### config.mk
export PLATFORM = ihp-sg13g2
export DESIGN_NAME = bit_stuff
export DESIGN_NICKNAME = d
export VERILOG_FILES = /design/src/rtl/bit_stuff.sv
export SDC_FILE = /design/constraint.sdc
export NUM_CORES = 1
export LEC_CHECK = 0
export ABC_AREA = 1
export BUFFER_PORTS_ARGS = -buffer_cell sg13g2_buf_2
export CORE_AREA = 20 20 83 86
export DETAILED_ROUTE_END_ITERATION = 12
export DIE_AREA = 0 0 103 106
export SLEW_MARGIN = 10
export SYNTH_ARGS = -nofsm -noshare
export SYNTH_HDL_FRONTEND = slang
export SYNTH_SLANG_ARGS = --single-unit
### constraint.sdc
create_clock -name clk -period 0.8 [get_ports clk]
set_input_delay 0.12 -clock clk [delete_from_list [all_inputs] [get_ports clk]]
set_output_delay 0.12 -clock clk [all_outputs]
set_load 0.02 [all_outputs]
### src/rtl/bit_stuff.sv
// USB transmit bit-stuffing stage: forwards the serial stream with one cycle of
// latency and inserts a 0 after every STUFF_LEN consecutive 1s, stalling upstream.
module bit_stuff #(
  parameter int STUFF_LEN = 6
) (
  input  logic clk,
  input  logic rst_L,
  input  logic inb,
  input  logic recving,
  output logic stall,
  output logic outb,
  output logic sending
);

  localparam logic [1:0] S_IDLE  = 2'd0;
  localparam logic [1:0] S_PASS  = 2'd1;
  localparam logic [1:0] S_STUFF = 2'd2;

  localparam logic [2:0] RUN_LIMIT = 3'(STUFF_LEN);

  logic [1:0] state_q,    state_d;
  logic [2:0] ones_cnt_q, ones_cnt_d;
  logic       outb_q,     outb_d;
  logic       sending_q,  sending_d;
  logic [2:0] ones_inc;

  assign ones_inc = ones_cnt_q + 3'd1;

  always_comb begin
    // NOTE: every next-state signal gets a default first so no path leaves it
    // unassigned; without this the tool would infer a latch.
    state_d    = state_q;
    ones_cnt_d = ones_cnt_q;
    outb_d     = outb_q;
    sending_d  = sending_q;

    if (state_q == S_STUFF) begin
      // The inserted 0 counts as a 0, so the run restarts; inb is not sampled.
      outb_d     = 1'b0;
      sending_d  = 1'b1;
      ones_cnt_d = 3'd0;
      state_d    = S_PASS;
    end else if (recving) begin
      outb_d    = inb;
      sending_d = 1'b1;
      state_d   = S_PASS;
      if (inb) begin
        if (ones_inc == RUN_LIMIT) begin
          ones_cnt_d = 3'd0;
          state_d    = S_STUFF;
        end else begin
          ones_cnt_d = ones_inc;
        end
      end else begin
        ones_cnt_d = 3'd0;
      end
    end else begin
      // Packet over: runs of 1s never carry into the next packet.
      outb_d     = 1'b0;
      sending_d  = 1'b0;
      ones_cnt_d = 3'd0;
      state_d    = S_IDLE;
    end
  end

  // NOTE: sequential state uses non-blocking assignments so every flop samples
  // the pre-edge values regardless of statement order.
  always_ff @(posedge clk) begin
    if (!rst_L) begin
      state_q    <= S_IDLE;
      ones_cnt_q <= 3'd0;
      outb_q     <= 1'b0;
      sending_q  <= 1'b0;
    end else begin
      state_q    <= state_d;
      ones_cnt_q <= ones_cnt_d;
      outb_q     <= outb_d;
      sending_q  <= sending_d;
    end
  end

  // Gated by rst_L so the hold request drops as soon as reset is asserted.
  assign stall   = (state_q == S_STUFF) & rst_L;
  assign outb    = outb_q;
  assign sending = sending_q;

endmodule
======== Word-level counts from Yosys, hierarchy flattened ========
Cells that the tools add are included.
operators by class
  $add $sub $neg .......................... 1
  eq/ne operators ......................... 2
  mux-type cells .......................... 6
  bitwise gates (word level) .............. 4
  reductions and logical operators ........ 3
operators with widths
  operator                                     count
  two-way mux 1 bit                            5
  OR reduction 5 bit                           1
  OR reduction 4 bit                           1
  adder 3 x 1 -> 3 bit, second input constant  1
  equality test 3 bit, second input constant   1
  inverter 1 bit                               3
  OR reduction 3 bit                           1
  equality test 2 bit, second input constant   1
  two-way mux 2 bit                            1
  AND 1 bit                                    1
storage, ports and cells
  register bits after elaboration ......... 7
  input port bits ......................... 4
  output and inout bits ................... 3
  word-level logic and storage cells ...... 21

======== Depth between registers and ports, before layout ========
Gate-level depths: netlist (run 1).
  depth in word-level cells ............... 6
  gate-level depth with buffers ........... 5
  gate-level depth less buffers ........... 5

======== Least setup slack after synthesis (run 1) ========
Ideal clock, no wire load.
  kind .................................... reg-to-reg
  start point ............................. register state_q[0]
  end point ............................... register state_q[0]
  library setup time ...................... 123 ps
  arrival time ............................ 471 ps
  data required time ...................... 677 ps
  slack ................................... 206 ps
  cell stages (with the launch flop) ...... 6
  path buffers ............................ 0
  clock period less this slack ............ 594 ps
  cell sequence ........................... dfrbpq_1 -> inv_4 -> nand2_1 -> nor2b_2 -> nor2_1 -> a21oi_1
on the way
  word-level cells in the longest chain between the ends .. 2
ends and longest elaborated chain
  item                    RTL line  RTL
  start, declared         21        logic [1:0] state_q, state_d;
  start signal, assigned  75        state_q <= state_d;
  equality test 2 bit     37        if (state_q == S_STUFF) begin
  two-way mux 1 bit       37
No other way between the ends.
A chain may end at the register's enable or synchronous reset.

======== Worst setup path after layout (run 1) ========
  start point ............................. register state_q[0]
  end point ............................... output stall
on the way
  word-level cells in the longest chain between the ends .. 2
ends and longest elaborated chain
  item                 RTL line  RTL
  equality test 2 bit  83        assign stall = (state_q == S_STUFF) & rst_L;
  AND 1 bit            83
  end, declared        10        output logic stall,
No other way between the ends.

==> reports/metrics.yaml, run 1 <==
status:
  outcome: "complete, no violations"
clock_network:
  cts.htree.levels: 1
  clk_path_buf_depth: 2
  clock_sinks: 7
  clkTransAtPathRegs_ps: 40
  postCtsSetupRepairBufs: 0
  hold_buffers: 0
  cts_buffers: 3
  cts_resized: 0
  cts_tree: "built"
  clock_latency_ps: 150
  root_buffer: "buf_2"
cells_and_area:
  post-route-util_pct: 18.27
  drive_above_1_share_pct: 29.17
  layout_common_cells: "buf_2 (9), inv_1 (7), dfrbpq_1 (7), tiehi (7)"
  area_delta_synth_final_pct: 23.38
  antenna_cells: 0
  layout_commonest_cell: "buf_2"
  layout.nets: 53
setup_path:
  critPathBufInv: 2
  path_depth: 4
  path_cells: "inv_4 > nand2_1 > nor2b_2 > buf_2"
  worst_path_largest_cell_delay_ps: 190
  rr_endpoint: "ones_cnt_q[0]"
  rrSetupSlack_ps: 150
  cp-start-kind: "register"
  endpoint_kind: "output port"
  worstPathMaxFanout: 2
  reg2regPathDepth: 4
  crit_start: "state_q[0]"
  crit_family: "flip-flops"
  criticalPathCategory: "reg2out"
  critPathRequiredTime_ps: 680
  critPathCapture: "stall"
  critPathArrivalTime_ps: 590
  cpMaxStageDelayCell: "dfrbpq_1"
  r2r-start: "state_q[0]"
sta:
  slew_violations: 0
  drv_fanout: 0
  fin_crit_ps: 712.7
  setup_violations: 0
  tightestPinTransition_ps: 131.5
  tns_ps: 0
  clock.fmax_ghz: 1.403
  rsz0062_at_grt: "no"
  hold_viol_final: 0
  skew_ps: 6.764
  min_period_over_period_pct: 89.09
  relSlewSlack_pct: 94.76
die:
  core_um2: 3774
  rows: 16
  dieWidth_um: 103
  die_height_um: 106
  taps: 0
  dieArea_um2: 10920
  pin_count: 7
  start_util_pct: 14.81
grt:
  grt_usage_pct: 1.185
  grt_pass1_vias: 226
  grt_pass1_wl_um: 1238
  antenna_found_initial: 0
  overflow: 0
  grt_max_degree: 5
logic_synthesis:
  avgSynthCellArea_um2: 17.46
  synth-seq-cells: 7
  yosys_warnings: 1
  syn_area_um2: 558.8
  synthDistinctLibCells: 15
  synth_seq_area_share_pct: 61.36
  synthCells: 32
routing:
  wl_per_cell_um: 16.38
  drtIter0Drc: 3
  via_per_inst: 4.250
  first_pass_iters: 2
  drc: 0
  metal4WireLength_um: 0
  topRoutingLayerUsed: "Metal3"
  wl_metal2_um: 432
  via_count: 204
  antenna_left: 0
  dr_wl_metal3_um: 353
  totalWireLength_um: 786
power:
  fin_total_pwr_w: 0.0006782
  leakage_nw: 190.9
  p_per_area_nw_per_um2: 983.6
  peakVddDrop_v: 0.001977
place:
  numPortBuffers: 6
  hpwl_um: 619.6
  routabilityCongestion: 0.4715
min_path:
  hold_class: "in2reg"
run:
  maxCapViolations: 0
## layout make-up
class | instances | area [um^2]
tie | 7 | 50.80
sequential | 7 | 342.9
clock inverter | 1 | 5.443
timing repair buffer | 6 | 54.43
multi-input combinational | 16 | 157.9
inverter | 8 | 50.80
fill | 289 | 3084
clock buffer | 3 | 27.22
## synthesized netlist by cell type
cell      number  area share (%)
nand3_1        2             3.2
inv_4          1             1.9
dfrbpq_1       7              61
a21oi_2        1             2.6
tiehi          1             1.3
inv_1          6             5.8
nor2_1         2             2.6
nand2_2        1             1.9
nor2b_2        1             2.3
nand2_1        3             3.9
xor2_1         1             2.6
inv_2          1             1.3
a21oi_1        1             1.6
nor2b_1        3             4.9
xnor2_1        1             2.6
## sequential cells by signal, indices dropped and copies added, names as in the netlist
signal / cells
outb: 1
state_q: 2
ones_cnt_q: 3
sending: 1
## worst min-delay path by stage
stage	from	end	slack, ps	cells past startpoint
2_1_floorplan	inb	state_q[0]	270	3
3_3_place_gp	ones_cnt_q[2]	state_q[1]	310	2
3_5_place_dp	ones_cnt_q[2]	state_q[1]	320	2
4_1_cts	inb	state_q[0]	200	4
5_1_grt	inb	outb	200	5
6_report	inb	state_q[0]	200	4
## through the flow
step	hold WS [ps]	setup WS [ps]	instances	cell area (um^2)
finish	198.4	87.32	48	689.5
global route	196.9	27.30	48	689.5
CTS	196.8	69.17	48	689.5
detailed placement	318.6	143.8	44	656.8
global placement	313.0	171.1	44	656.8
floorplan	267.2	205.7	38	602.4
## power breakdown
group | switching, W | internal (W)
Sequential | 0.00000331 | 0.000481
Combinational | 0.0000172 | 0.0000144
Clock | 0.0000840 | 0.0000778
## tightest hold or removal path: stages
cell,delay (ps)
buf_2,60
inv_2,30
a21oi_2,50
a21oi_1,60
## layer usage
layer / vias up / track usage [%]
Metal5: - / 0
Metal4: 0 / 0
Metal1: 122 / -
Metal2: 82 / 2.621
Metal3: 0 / 2.172
## kinds of logic after synthesis
family	share of synthesized area, %
DFF	61.36
other	1.299
xor gates and xnor gates	5.195
buffers and inverters	9.091
AOI/OAI and AO/OA	4.221
and+or+nand+nor	18.83
Note: power is estimated with default switching activity, not from simulation.
==> run 2, diff against run 1 <==
Settings changed: CTS_CLUSTER_SIZE set to 5.
Clock period 0.8 ns to 0.9 ns, I/O delays scaled along.
==> run 2 against run 1 <==
Against the previous run:
- clock skew fell by 1.8 ps
- die area did not move
- wire length fell by 10%
- first-iteration DRC count rose to 3.7 times the previous value
- critical endpoint unchanged
==> reports/metrics.yaml, run 2 (synthesized netlist as in run 1, its figures left out) <==
status:
  outcome: "complete, no violations"
place:
  hpwl_um: 582.7
  pre_cts_ws_ps: 254.1
  placed_cells: 44
  numPortBuffers: 6
  routabilityCongestion: 0.4735
cells_and_area:
  layout_commonest_cell: "buf_2"
  largest_register_ffs: 3
  multiInputGateArea_um2: 157.9
  layout_common_cells: "buf_2 (9), inv_1 (7), dfrbpq_1 (7), tiehi (7)"
  fillCellCount: 285
  largest_register: "ones_cnt_q"
  drive_above_1_share_pct: 29.17
  stdcell_count: 48
  layout.nets: 53
  antenna_cells: 0
  area_delta_synth_final_pct: 23.38
  regArea_um2: 342.9
  reg.largest.list: "ones_cnt_q x3, state_q x2"
min_path:
  hold_start: "inb"
  holdPathEnd: "state_q[1]"
  hold_class: "in2reg"
  hold_depth: 5
die:
  taps: 0
  dieWidth_um: 103
  core_um2: 3774
  start_util_pct: 14.81
  rows: 16
  pin_count: 7
  die_height_um: 106
  dieArea_um2: 10920
clock_network:
  cts_buffers: 3
  cts.htree.levels: 1
  cts_tree: "built"
  root_buffer: "buf_2"
  cts_resized: 0
  clock_sinks: 7
  clk_path_buf_depth: 2
  clock_latency_ps: 150
  hold_buffers: 0
  postCtsSetupRepairBufs: 0
  clkTransAtPathRegs_ps: 50
setup_path:
  r2r-start: "ones_cnt_q[1]"
  worst_path_largest_cell_delay_ps: 190
  worstPathMaxFanout: 2
  reg2regPathDepth: 4
  rr_endpoint: "ones_cnt_q[2]"
  path_cells: "inv_4 > nand2_1 > nor2b_2 > buf_2"
  criticalPathCategory: "reg2out"
  rrSetupSlack_ps: 260
  cpMaxStageDelayCell: "dfrbpq_1"
  cp-start-kind: "register"
  critPathArrivalTime_ps: 590
  crit_family: "flip-flops"
  critPathBufInv: 2
  critPathRequiredTime_ps: 760
  endpoint_kind: "output port"
grt:
  antenna_found_initial: 0
  grt_max_degree: 5
  overflow: 0
  grt_usage_pct: 1.214
  grt_pass1_vias: 221
  grt_pass1_wl_um: 1324
power:
  comb_power_share_pct: 4.7
  switchingPower_w: 0.00008413
  fin_total_pwr_w: 0.0005944
  p_per_area_nw_per_um2: 862.0
  leakage_nw: 191.7
  p_int_w: 0.0005100
  peakVddDrop_v: 0.001551
  power_frac_clock_pct: 22.7
  p_seq_share_pct: 72.5
  swShare_pct: 14.15
sta:
  tns_ps: 0
  clock.fmax_ghz: 1.381
  drv_fanout: 0
  tightestPinTransition_ps: 124.0
  setup_violations: 0
  setup_slack_ps: 175.8
  rsz0062_at_grt: "no"
  relSlewSlack_pct: 95.05
  skew_ps: 4.931
  slew_violations: 0
  hold_viol_final: 0
  min_period_over_period_pct: 80.47
  fin_crit_ps: 724.2
routing:
  first_pass_iters: 3
  antenna_left: 0
  via_count: 203
  drc: 0
  via_per_inst: 4.229
  wl_per_cell_um: 14.67
  drtIter0Drc: 11
  totalWireLength_um: 704
run:
  maxCapViolations: 0
## run 2: cell counts in the layout (fill, tap and decap cells not counted)
Identical to the previous run, type by type.
## run 2: per-stage QoR
stage	hold WS, ps	utilization [%]	cell area [um^2]
3_5_place_dp	314.5	17.40	656.8
3_3_place_gp	313.5	17.40	656.8
4_1_cts	205.3	18.27	689.5
5_1_grt	218.2	18.27	689.5
2_1_floorplan	282.2	-	602.4
6_report	210.7	18.27	689.5
## run 2: worst min-delay path: stages
cell and delay, ps:
buf_2 60, inv_2 30, a21oi_2 30, nand2_1 40, nor2_1 30
## run 2: cell type report
cell class	instances	area share (%)
clock buffers	3	3.947
clock inverters	1	0.7895
inverters	8	7.368
multi-input cells	16	22.89
flip-flops and latches	7	49.74
tie cells	7	7.368
repair buffers	6	7.895
## run 2: metal layers
| metal | global-route usage, % | wire length, um | vias to the layer above |
|---|---|---|---|
| Metal5 | 0 | 0 | - |
| Metal4 | 0 | 3 | 0 |
| Metal3 | 2.238 | 335 | 2 |
| Metal2 | 2.667 | 366 | 79 |
| Metal1 | - | - | 122 |
## run 2: power groups by stage
stage | Clock (W) | Sequential [W] | Combinational [W]
detailed placement | 0 | 0.000436 | 0.0000280
CTS | 0.000142 | 0.000431 | 0.0000281
global placement | 0 | 0.000436 | 0.0000275
finish | 0.000135 | 0.000431 | 0.0000280
global route | 0.000153 | 0.000431 | 0.0000332
floorplan | 0 | 0.000438 | 0.0000155
## run 2: worst max path at each step
| stage | from | endpoint | cells after the start |
|---|---|---|---|
| floorplan | state_q[0] | state_q[0] | 5 |
| global placement | rst_L | ones_cnt_q[2] | 5 |
| detailed placement | rst_L | ones_cnt_q[2] | 5 |
| CTS | state_q[0] | stall | 4 |
| global route | state_q[0] | stall | 4 |
| finish | state_q[0] | stall | 4 |
